`src/rtl/axis_acc_serializer_pkg.sv`:
```
// Shared parameters and types for the accumulator-tile serializer.
// Width macros default here; ACC_SERIALIZER_SAT_EN enables output saturation.
`ifndef COLS
`define COLS 4
`endif
`ifndef ROWS
`define ROWS 2
`endif
`ifndef WORD_WIDTH_ACC
`define WORD_WIDTH_ACC 32
`endif
`ifndef WORD_WIDTH
`define WORD_WIDTH 8
`endif
`ifndef TUSER_WIDTH
`define TUSER_WIDTH 8
`endif

package axis_acc_serializer_pkg;
  typedef logic [`TUSER_WIDTH-1:0] tuser_st;
  typedef enum logic {EMPTY = 1'b0, SHIFT = 1'b1} ser_state_e;
endpackage

```
`src/rtl/axis_acc_serializer_sat.sv`:
```
// acc_sat: ROWS parallel signed clamps to a W-bit range, sign-extended back to WACC.
module acc_sat #(
  parameter int ROWS = 2,
  parameter int WACC = 32,
  parameter int W    = 8
) (
  input  logic [ROWS-1:0][WACC-1:0] din_i,
  output logic [ROWS-1:0][WACC-1:0] dout_o
);
  localparam logic signed [WACC-1:0] MAXV = {{(WACC-W+1){1'b0}}, {(W-1){1'b1}}};
  localparam logic signed [WACC-1:0] MINV = {{(WACC-W+1){1'b1}}, {(W-1){1'b0}}};

  for (genvar r = 0; r < ROWS; r++) begin : g_row
    logic signed [WACC-1:0] w;
    assign w         = din_i[r];
    assign dout_o[r] = (w > MAXV) ? MAXV : (w < MINV) ? MINV : w;
  end
endmodule

```
`src/rtl/axis_acc_serializer.sv`:
```
// Serializes one COLSxROWS accumulator tile into COLS column beats, 1 beat/cycle sustained.
// Define ACC_SERIALIZER_SAT_EN to clamp output words to `WORD_WIDTH signed.
module axis_acc_serializer
  import axis_acc_serializer_pkg::*;
(
  input  logic                                               aclk,
  input  logic                                               aresetn,
  input  logic                                               s_axis_tvalid,
  output logic                                               s_axis_tready,
  input  logic [`COLS-1:0][`ROWS-1:0][`WORD_WIDTH_ACC-1:0]   s_axis_tdata,
  input  tuser_st                                            s_axis_tuser,
  input  logic                                               s_axis_tlast,
  output logic                                               m_axis_tvalid,
  input  logic                                               m_axis_tready,
  output logic [`ROWS-1:0][`WORD_WIDTH_ACC-1:0]              m_axis_tdata,
  output tuser_st                                            m_axis_tuser,
  output logic                                               m_axis_tlast
);
  localparam int COLS           = `COLS;
  localparam int ROWS           = `ROWS;
  localparam int WORD_WIDTH_ACC = `WORD_WIDTH_ACC;
  localparam int TUSER_WIDTH    = `TUSER_WIDTH;
  localparam int COL_W          = (COLS > 1) ? $clog2(COLS) : 1;

  ser_state_e                                    state_q;
  logic [COL_W-1:0]                              col_q;
  logic [COLS-1:0][ROWS-1:0][WORD_WIDTH_ACC-1:0] tile_q;
  logic [TUSER_WIDTH-1:0]                        user_q;
  logic                                          last_q;

  logic                           last_col, s_hs, m_hs;
  logic [ROWS-1:0][WORD_WIDTH_ACC-1:0] col_data;

  assign last_col      = (col_q == COL_W'(COLS-1));
  assign s_axis_tready = (state_q == EMPTY) | (m_axis_tready & last_col);
  assign s_hs          = s_axis_tvalid & s_axis_tready;
  assign m_hs          = m_axis_tvalid & m_axis_tready;

  // A new tile may land in the same cycle the last column leaves: no bubble.
  always_ff @(posedge aclk) begin
    if (!aresetn) begin
      state_q <= EMPTY;
      col_q   <= '0;
      tile_q  <= '0;
      user_q  <= '0;
      last_q  <= 1'b0;
    end else if (s_hs) begin
      state_q <= SHIFT;
      col_q   <= '0;
      tile_q  <= s_axis_tdata;
      user_q  <= s_axis_tuser;
      last_q  <= s_axis_tlast;
    end else if (m_hs) begin
      if (last_col) state_q <= EMPTY;
      else          col_q   <= col_q + COL_W'(1);
    end
  end

  assign col_data      = tile_q[col_q];
  assign m_axis_tvalid = (state_q == SHIFT);
  assign m_axis_tuser  = tuser_st'(user_q);
  // Gated by state so tlast never lingers high on an idle bus.
  assign m_axis_tlast  = (state_q == SHIFT) & last_q & last_col;

`ifdef ACC_SERIALIZER_SAT_EN
  acc_sat #(
    .ROWS (ROWS),
    .WACC (WORD_WIDTH_ACC),
    .W    (`WORD_WIDTH)
  ) u_sat (
    .din_i  (col_data),
    .dout_o (m_axis_tdata)
  );
`else
  assign m_axis_tdata = col_data;
`endif
endmodule

```
`config.mk`:
```
export PLATFORM = asap7
export DESIGN_NAME = axis_acc_serializer
export DESIGN_NICKNAME = d
export VERILOG_FILES = /design/src/rtl/axis_acc_serializer_pkg.sv /design/src/rtl/axis_acc_serializer_sat.sv /design/src/rtl/axis_acc_serializer.sv
export SDC_FILE = /design/constraint.sdc
export NUM_CORES = 1
export LEC_CHECK = 0
export BUFFER_PORTS_ARGS = -buffer_cell BUFx2_ASAP7_75t_R
export CORE_MARGIN = 1.2
export CORE_UTILIZATION = 40
export CORNER = TC
export CTS_CLUSTER_SIZE = 25
export DETAILED_ROUTE_END_ITERATION = 12
export SLEW_MARGIN = 20
export SYNTH_ARGS = -nofsm -noshare
export SYNTH_HDL_FRONTEND = slang
export SYNTH_SLANG_ARGS = --single-unit
```
`constraint.sdc`:
```
# times in ps, capacitances in fF
create_clock -name aclk -period 290 [get_ports aclk]
set_clock_uncertainty 15 [all_clocks]
set_input_delay 14.5 -clock aclk [delete_from_list [all_inputs] [get_ports aclk]]
set_output_delay 14.5 -clock aclk [all_outputs]
set_load 1 [all_outputs]
```
---- Word-level counts from Yosys, hierarchy flattened ----
Index checks and enable logic that the tools add are counted.
storage, ports and cells
  bits in registers ....................... 268
  output and inout port bits .............. 75
operators by class
  mux-type cells .......................... 5
  reductions and logical operators ........ 5
  equal/unequal tests ..................... 1
  order comparisons ....................... 1
  $add $sub $neg .......................... 1
  bitwise operators ....................... 9
operator list
  cell                 count
  $bmux 64 s2          1
  $mux 64              1
  $and 1x1->1          5
  $reduce_and 2->1     2
  $reduce_bool 2->1    2
  $lt 2x3->1 const B   1
  $mux 1               3
  $not 1->1            3
  $add 2x1->2 const B  1
  $eq 2x2->1 const B   1
  $reduce_or 2->1      1
  $or 1x1->1           1

---- Depth between registers and ports, before layout ----
Gate-level depths: netlist (run 1).
  word-level depth ........................ 6
  gate-level depth with buffers ........... 7

---- Worst setup path after synthesis (run 1) ----
Ideal clock, no wire load.
  kind .................................... register to register
  from .................................... register col_q[1]
  to ...................................... register tile_q[2] (netlist bit)
  path buffers ............................ 2
  stages on the path, launching flop included .. 7
  path slack .............................. 35.4 ps
  required time ........................... 254.9 ps
  data arrival time ....................... 219.5 ps
  cell sequence ........................... DFFHQNx1 -> INVx1 -> AO31x2 -> BUFx3 -> BUFx3 -> AO21x1 -> OA211x2
between the ends
  word-level cells in the longest chain between the ends .. 4
RTL lines
  element                 RTL line                   text
  start, declared         axis_acc_serializer.sv:26  logic [COL_W-1:0] col_q;
  start signal, assigned  axis_acc_serializer.sv:55  else col_q <= col_q + COL_W'(1);
  $eq 2x2->1              axis_acc_serializer.sv:34  assign last_col = (col_q == COL_W'(COLS-1));
  $and 1x1->1             axis_acc_serializer.sv:35  assign s_axis_tready = (state_q == EMPTY) | (m_axis_tready & last_col);
  $or 1x1->1              axis_acc_serializer.sv:35
  via s_axis_tready       axis_acc_serializer.sv:9   output logic s_axis_tready,
  $and 1x1->1             axis_acc_serializer.sv:36  assign s_hs = s_axis_tvalid & s_axis_tready;
  end signal, assigned    axis_acc_serializer.sv:50  tile_q <= s_axis_tdata;
  end, declared           axis_acc_serializer.sv:27  logic [COLS-1:0][ROWS-1:0][WORD_WIDTH_ACC-1:0] tile_q;
The timed path passes the listed nets, and every way through them passes these cells.
A chain may end at the register's enable or synchronous reset.

==> flow_summary.json, run 1 <==
{
  "regToRegSetupSlack_ps": -58,
  "final_common_cell": "BUFx2",
  "finalWirelength_um": 6010,
  "synth-compound-area-share": 0.392,
  "grt.m4_usage": 0.0294,
  "die_h_um": 24.1,
  "hold_ws_ps": -20.6,
  "ant_nets": 0,
  "cap_violations": 0,
  "synthAdderAreaFrac": 0,
  "io_buffers": 343,
  "ys_types": 18,
  "synth_top_area_share": 0.417,
  "cp-start-kind": "flop",
  "drv_slew": 0,
  "violations": "negative hold slack, negative setup slack",
  "first_global_vias": 15500,
  "grt_use_m2": 0.245,
  "syn_area_um2": 188,
  "drt-vias-per-instance": 6.76,
  "crit_slowest_cell": "DFFHQNx3",
  "nets": 2957,
  "antenna_cells": 0,
  "die_w_um": 24.1,
  "r2r-start": "col_q[0]",
  "min_path_cells": 4,
  "rsz0062_at_grt": "true",
  "ys_ff_latch": 268,
  "status": "complete, but fails checks",
  "place_congestion": 0.549,
  "critPathTopFamily": "flip-flops",
  "critical_path.max_stage_delay_ps": 76,
  "rows": 79,
  "r2r-end": "tile_q[162]",
  "min-delay-start": "s_axis_tuser[4]",
  "hold_viol": 97,
  "powerDensity_nw_per_um2": 10000,
  "initial_utilization": 0.407,
  "dieArea_um2": 579,
  "hp-class": "in -> reg",
  "register_area_um2": 78.2,
  "hpwl_um": 3250,
  "final_cell_mix": "1169 x BUFx2, 395 x AO21x1, 330 x OA211x2",
  "busiest_layer": "M2",
  "cp_max_fo": 21,
  "fin_crit_sh": 1.20,
  "period_minus_slack_ps": 349,
  "max_freq_ghz": 2.86,
  "path_clk_slew_ps": 19,
  "synth_xor_area_frac": 0.000855,
  "drcViolationCount": 0,
  "drive_above_1_share": 0.612,
  "synth_comb_area_leader": "compound AO/OA/AOI/OAI gates",
  "worst_pin_slew_ps": 236,
  "syn_to_final_growth_pct": 52.7,
  "crit_type": "reg -> out",
  "grt_max_degree": 112,
  "htree_levels": 1,
  "place_ws_ps": 13.1,
  "drt_pass1_iterations": 4,
  "min_to": "m_axis_tuser[4]",
  "netlist_instances": 1561,
  "syn_area_per_cell_um2": 0.120,
  "crit_buf_inv": 3,
  "wire_per_inst_um": 2.10,
  "finalPower_mw": 2.86,
  "synthTopCellsByArea": "DFFHQNx1 42%, OA211x2 21%, AO21x1 18%",
  "vias": 19300,
  "cts_root_buffer": "BUFx8",
  "final-setup-viol-count": 331,
  "clkLatencyLatePin_ps": 85,
  "core_um2": 461,
  "leakage_nw": 266,
  "synth_ff_type": "DFFHQNx1",
  "yosys.area_share.simple": 0.0620,
  "gr-usage-m3": 0.202,
  "synth-seq-area-share": 0.417,
  "multi_input_comb_area_um2": 86.2,
  "nFillCells": 2113,
  "grt.overflow.total": 0,
  "cts.sink_count": 268,
  "final_util": 0.622,
  "clock_path_buffers": 3,
  "arrival_ps": 320,
  "crit_chain": "BUFx6f, BUFx16f, NAND2x1, OA211x2, AO21x1, BUFx3",
  "grt_pass1_wl_um": 8040,
  "cp.required_ps": 261,
  "numCtsBuffers": 17,
  "relSlewSlack": 0.261,
  "synth_largest_area_cell": "DFFHQNx1",
  "yosys_warnings": 1,
  "ioPinCount": 344,
  "crit_path_end_kind": "output port",
  "r2r_cells": 7,
  "syn_nets": 1830,
  "tritoncts": "built",
  "ir_worst_vdd_uv": 8480,
  "first_iter_violations": 441,
  "globalRouteTotalUtil": 0.103,
  "synthArstFlopShare": 0,
  "setup_ws_ps": -59.1
}
[tightest hold or removal path, cell delays in order]
cell	delay (ps)
BUFx2	15
BUFx2	18
BUFx2	17
OA211x2	30
[cell usage after synthesis (2+ instances only)]
cell type,number
AO21x1,395
OA211x2,330
INVx1,270
DFFHQNx1,268
BUFx2,129
NAND2x1,64
NOR2x1,64
BUFx3,30
AOI21x1,2
[area by class of cell]
class | instances | share of cell area
clock buffer | 25 | 0.0213
sequential | 268 | 0.273
tap | 158 | 0.0161
multi-input combinational | 862 | 0.301
inverter | 271 | 0.0415
clock inverter | 4 | 0.00112
timing repair buffer | 1268 | 0.346
[per-stage QoR]
step                      hold WS [ps]  instances  TNS [ps]  cell area, µm²
after floorplan                   18.9       1561         0             188
after global placement            35.3       1938         0             211
after detailed placement          35.3       1938         0             211
after CTS                        -56.1       2367     -5540             248
after global routing             -25.6       2856    -16818             286
final                            -20.6       2856    -14113             286
[how the worst max path moves through the flow]
| stage | start | depth (start not counted) | to |
|---|---|---|---|
| after floorplan | col_q[1] | 6 | tile_q[2] |
| after global placement | col_q[0] | 5 | tile_q[201] |
| after detailed placement | col_q[0] | 5 | tile_q[201] |
| after CTS | col_q[0] | 5 | m_axis_tdata[38] |
| after global routing | col_q[0] | 6 | m_axis_tdata[15] |
| final | col_q[0] | 6 | m_axis_tdata[8] |
[registers in the layout, summed over array words and instances, names as in the netlist]
name,flops
tile_q,256
m_axis_tvalid,1
col_q,2
last_q,1
m_axis_tuser,8
[kinds of logic after synthesis]
kind of cell	after synthesis
AO/OA/AOI/OAI	729
buffers and inverters	431
flip-flops	268
AND/OR/NAND/NOR	132
XOR/XNOR	1
[layer usage]
metal	vias to the layer above	wire, µm
M6	0	0
M5	0	270
M4	229	617
M1	7578	-
M7	-	0
M3	1370	2930
M2	10100	2190
[repair_timing]
action                                  CTS  global route
pin swaps                                 1            78
hold buffers                            396           477
gates resized for setup                  48            64
cloned                                    3             7
endpoints found under the setup margin   66           331
hold endpoints to repair                268           268
setup buffers                             1             5
[power by group]
part	total, mW	switching (mW)	internal (mW)
Sequential	1.24	0.0439	1.20
Combinational	0.780	0.307	0.472
Clock	0.839	0.399	0.440
Total	2.86	0.750	2.11
Note: power is estimated with default switching activity, not from simulation.
==> run 2, diff against run 1 <==
--- a/config.mk
+++ b/config.mk
@@ -5,13 +5,14 @@
 export SDC_FILE = /design/constraint.sdc
 export NUM_CORES = 1
 export LEC_CHECK = 0
-export BUFFER_PORTS_ARGS = -buffer_cell BUFx2_ASAP7_75t_R
+export CAP_MARGIN = 0
 export CORE_MARGIN = 1.2
 export CORE_UTILIZATION = 40
 export CORNER = TC
 export CTS_CLUSTER_SIZE = 25
 export DETAILED_ROUTE_END_ITERATION = 12
-export SLEW_MARGIN = 20
+export DONT_BUFFER_PORTS = 1
+export SLEW_MARGIN = 10
 export SYNTH_ARGS = -nofsm -noshare
 export SYNTH_HDL_FRONTEND = slang
 export SYNTH_SLANG_ARGS = --single-unit
==> flow_summary.json, run 2 (synthesis results as in run 1) <==
{
  "violations": "negative hold slack, max-slew violations, negative setup slack",
  "grt_max_degree": 269,
  "final_cell_mix": "731 x BUFx2, 394 x AO21x1, 330 x OA211x2",
  "r2r-start": "col_q[0]",
  "finalPower_mw": 2.85,
  "vias": 17900,
  "drt-vias-per-instance": 7.38,
  "r2r-end": "tile_q[64]",
  "routed-wl-m3_um": 2970,
  "max_freq_ghz": 2.87,
  "crit_type": "reg -> out",
  "drive_above_1_share": 0.549,
  "grt_pass1_wl_um": 7500,
  "period_minus_slack_ps": 348,
  "largest_reg_flops": 256,
  "arrival_ps": 319,
  "first_iter_violations": 576,
  "fin_area_um2": 266,
  "worst_pin_slew_ps": 467,
  "rsz0062_at_grt": "true",
  "htree_levels": 1,
  "min_to": "tile_q[16]",
  "place_ws_ps": 16.0,
  "fin_crit_sh": 1.20,
  "clkLatencyLatePin_ps": 85,
  "final_common_cell": "BUFx2",
  "syn_to_final_growth_pct": 41.6,
  "nets": 2520,
  "die_h_um": 24.1,
  "drt_pass1_iterations": 4,
  "min-delay-start": "s_axis_tdata[16]",
  "finalWirelength_um": 6140,
  "first_global_vias": 13700,
  "powerDensity_nw_per_um2": 10700,
  "ioPinCount": 344,
  "drcViolationCount": 0,
  "numCtsBuffers": 17,
  "final-setup-viol-count": 240,
  "crit_path_end_kind": "output port",
  "cap_violations": 0,
  "place_area_um2": 184,
  "dieArea_um2": 579,
  "place_congestion": 0.551,
  "max_flop_register": "tile_q",
  "status": "complete, but fails checks",
  "cp-start-kind": "flop",
  "wire_per_inst_um": 2.54,
  "antenna_cells": 0,
  "drv_slew": 123,
  "min_path_cells": 2,
  "grt.overflow.total": 0,
  "ir_worst_vdd_uv": 8950,
  "cp.required_ps": 261,
  "io_buffers": 0,
  "die_w_um": 24.1,
  "leakage_nw": 256,
  "relSlewSlack": -0.461,
  "tritoncts": "built",
  "path_clk_slew_ps": 16,
  "setup_ws_ps": -58.4,
  "hold_ws_ps": -53.1,
  "globalRouteTotalUtil": 0.0977,
  "regToRegSetupSlack_ps": -18,
  "clock_path_buffers": 3,
  "m2_length_um": 2140,
  "hp-class": "in -> reg",
  "rows": 79,
  "ant_nets": 0,
  "cp_max_fo": 5,
  "cts.sink_count": 268,
  "initial_utilization": 0.407,
  "hpwl_um": 2900,
  "core_um2": 461,
  "cts_root_buffer": "BUFx8",
  "hold_viol": 265,
  "r2r_cells": 7,
  "nFillCells": 1953,
  "m4_wirelength_um": 736
}
[run 2: layer usage]
layer / track usage / vias to the layer above / part of all wire
M1: - / 6704 / -
M2: 0.234 / 9372 / 0.35
M3: 0.184 / 1542 / 0.48
M4: 0.0294 / 238 / 0.12
M5: 0.0325 / 0 / 0.048
M6: 0 / 0 / 0
M7: 0 / - / 0
[run 2: timing repair]
item / in CTS / in global routing
hold buffers: 326 / 404
endpoints found under the setup margin: 66 / 298
endpoints found under the hold margin: 268 / 265
pin swaps: 10 / 131
gates cloned: 7 / 38
setup buffers: 6 / 24
[run 2: power breakdown]
| group | switching, mW | internal, mW | total (mW) |
|---|---|---|---|
| Combinational | 0.282 | 0.439 | 0.721 |
| Sequential | 0.0474 | 1.20 | 1.25 |
| Clock | 0.410 | 0.470 | 0.880 |
[run 2: worst max-delay path by stage]
stage,from,end,slack [ps]
finish,col_q[0],m_axis_tdata[23],-58
global route,col_q[0],m_axis_tdata[8],-70
CTS,col_q[0],m_axis_tdata[55],-50
detailed placement,col_q[0],tile_q[239],16
global placement,col_q[0],tile_q[93],12
floorplan,col_q[1],tile_q[2],35
[run 2: cell type report]
class                      count  area [µm²]  share of cell area
multi-input combinational    862        87.8               0.331
sequential                   268        78.2               0.294
timing repair buffer         831        75.8               0.286
inverter                     271        11.9              0.0449
clock buffer                  27        6.53              0.0246
tap                          158        4.61              0.0174
clock inverter                 2       0.671             0.00253
[run 2: critical path: stages (launching register included)]
cell      delay, ps
DFFHQNx3         78
BUFx12f          27
BUFx12f          19
BUFx6f           19
BUFx10           26
NAND2x2          12
OA211x2          28
AO21x1           21
[run 2: per-stage QoR]
step	std cells	TNS, ps	util	hold WS (ps)
floorplan	1561	0	-	18.9
finish	2419	-4715	0.576	-53.1
global route	2419	-5897	0.576	-58.2
detailed placement	1585	0	0.400	19.1
CTS	1953	-2938	0.477	-60.5
global placement	1585	0	0.400	19.0
==> run 3, diff against run 2 <==
--- a/config.mk
+++ b/config.mk
@@ -9,6 +9,7 @@
 export CORE_MARGIN = 1.2
 export CORE_UTILIZATION = 40
 export CORNER = TC
+export CTS_CLUSTER_DIAMETER = 30
 export CTS_CLUSTER_SIZE = 25
 export DETAILED_ROUTE_END_ITERATION = 12
 export DONT_BUFFER_PORTS = 1
==> constraint.sdc (replaced) <==
# times in ps, capacitances in fF
create_clock -name aclk -period 383 [get_ports aclk]
set_clock_uncertainty 15 [all_clocks]
set_input_delay 19.15 -clock aclk [delete_from_list [all_inputs] [get_ports aclk]]
set_output_delay 19.15 -clock aclk [all_outputs]
set_load 1 [all_outputs]
==> flow_summary.json, run 3 (synthesis results as in run 1) <==
{
  "status": "complete, but fails checks",
  "violations": "negative hold slack, negative setup slack",
  "cp-start-kind": "flop",
  "drive_above_1_share": 0.517,
  "first_iter_violations": 471,
  "vias": 17000,
  "p_seq_frac": 0.476,
  "max_flop_register": "tile_q",
  "routed-wl-m3_um": 2650,
  "place_area_um2": 182,
  "worst_pin_slew_ps": 209,
  "wire_per_inst_um": 2.40,
  "hpwl_um": 2790,
  "nFillCells": 2109,
  "rows": 79,
  "path_clk_slew_ps": 24,
  "ioPinCount": 344,
  "hold_viol": 139,
  "dieArea_um2": 579,
  "clock_path_buffers": 3,
  "critical_path.max_stage_delay_ps": 73,
  "ir_worst_vdd_uv": 6800,
  "register_area_um2": 78.2,
  "crit_chain": "BUFx3, INVx2, AO31x2, BUFx12f, BUFx8, AO21x1, OA211x2, BUFx2",
  "clockPowerShare": 0.271,
  "arrival_ps": 453,
  "final_cell_mix": "713 x BUFx2, 394 x AO21x1, 330 x OA211x2",
  "crit_type": "reg -> reg",
  "max_freq_ghz": 2.51,
  "hp-class": "in -> reg",
  "cap_violations": 0,
  "drt_pass1_iterations": 4,
  "m2_length_um": 2010,
  "finalPower_mw": 1.97,
  "cts_root_buffer": "BUFx8",
  "relSlewSlack": 0.348,
  "die_h_um": 24.1,
  "grt.overflow.total": 0,
  "io_buffers": 0,
  "period_minus_slack_ps": 399,
  "internal_power_mw": 1.45,
  "antenna_cells": 0,
  "ant_nets": 0,
  "htree_levels": 1,
  "drcViolationCount": 0,
  "drv_slew": 0,
  "nets": 2436,
  "largest_reg_flops": 256,
  "powerDensity_nw_per_um2": 8010,
  "die_w_um": 24.1,
  "clkLatencyLatePin_ps": 82,
  "fin_crit_sh": 1.04,
  "cp_max_fo": 71,
  "final_common_cell": "BUFx2",
  "initial_utilization": 0.407,
  "place_congestion": 0.550,
  "fin_area_um2": 247,
  "final-setup-viol-count": 60,
  "finalWirelength_um": 5600,
  "hold_ws_ps": -52.1,
  "crit_slowest_cell": "DFFHQNx3",
  "drt-vias-per-instance": 7.30,
  "leakage_nw": 228,
  "power_frac_comb": 0.253,
  "cp.required_ps": 437,
  "setup_ws_ps": -15.9,
  "swShare": 0.265,
  "grt_pass1_wl_um": 7370,
  "tns_ps": -575,
  "syn_to_final_growth_pct": 31.4,
  "tritoncts": "built",
  "grt_max_degree": 269,
  "first_global_vias": 13300,
  "cts.sink_count": 268,
  "multi_input_comb_area_um2": 86.2,
  "m4_wirelength_um": 692,
  "globalRouteTotalUtil": 0.0961,
  "dp_cells": 1576,
  "final_util": 0.535,
  "numCtsBuffers": 14,
  "p_sw_mw": 0.524,
  "final_cells": 2328,
  "crit_path_end_kind": "flop",
  "place_ws_ps": 65.8,
  "core_um2": 461
}
## run 3: changes by cell type in the layout (fill, tap and decap cells not counted), moves of 3 or more
cell,before,now
BUFx2,731,713
BUFx6f,15,7
NAND2x1,24,51
BUFx4f,6,0
BUFx8,4,7
BUFx12f,38,1
NAND2x2,41,14
BUFx10,8,0
BUFx3,20,10
BUFx16f,28,22
## run 3: layer usage
metal / GRT usage / part of all wire / up-vias
M7: 0 / 0 / -
M6: 0 / 0 / 0
M5: 0.0274 / 0.044 / 0
M4: 0.0331 / 0.12 / 226
M3: 0.183 / 0.47 / 1345
M2: 0.228 / 0.36 / 8900
M1: - / - / 6529
## run 3: cell type report
cell class	count	area share
multi-input combinational	862	0.350
tap	158	0.0187
sequential	268	0.317
clock buffer	18	0.0186
clock inverter	1	0.000473
inverter	271	0.0482
timing repair buffer	750	0.247
## run 3: power groups by stage
stage          sequential (mW)  clock [mW]  combinational (mW)
6_report                 0.939       0.536               0.500
5_1_grt                  0.940       0.561               0.522
4_1_cts                  0.940       0.542               0.395
3_5_place_dp             0.966           0               0.301
3_3_place_gp             0.966           0               0.299
2_1_floorplan            0.963           0               0.309
## run 3: worst paths after layout
path | slack [ps] | cells after the start | startpoint | endpoint
max | -16 | 8 | col_q[0] | tile_q[96]
min | -52 | 2 | s_axis_tdata[211] | tile_q[211]
max reg2reg | -16 | 8 | col_q[0] | tile_q[96]
min reg2reg | 79 | 3 | tile_q[193] | tile_q[193]
## run 3: critical path: cells and delay by family (launching register included)
kind / cells / cell delay (ps)
AOI/OAI and AO/OA: 3 / 84
buffers and inverters: 5 / 157
DFF: 1 / 73
## run 3: repair_timing
action	in CTS	in global routing
setup buffers	1	2
pin swaps	6	2
endpoints found under the setup margin	26	142
hold buffers	322	390
endpoints found under the hold margin	268	268
cloned	2	10
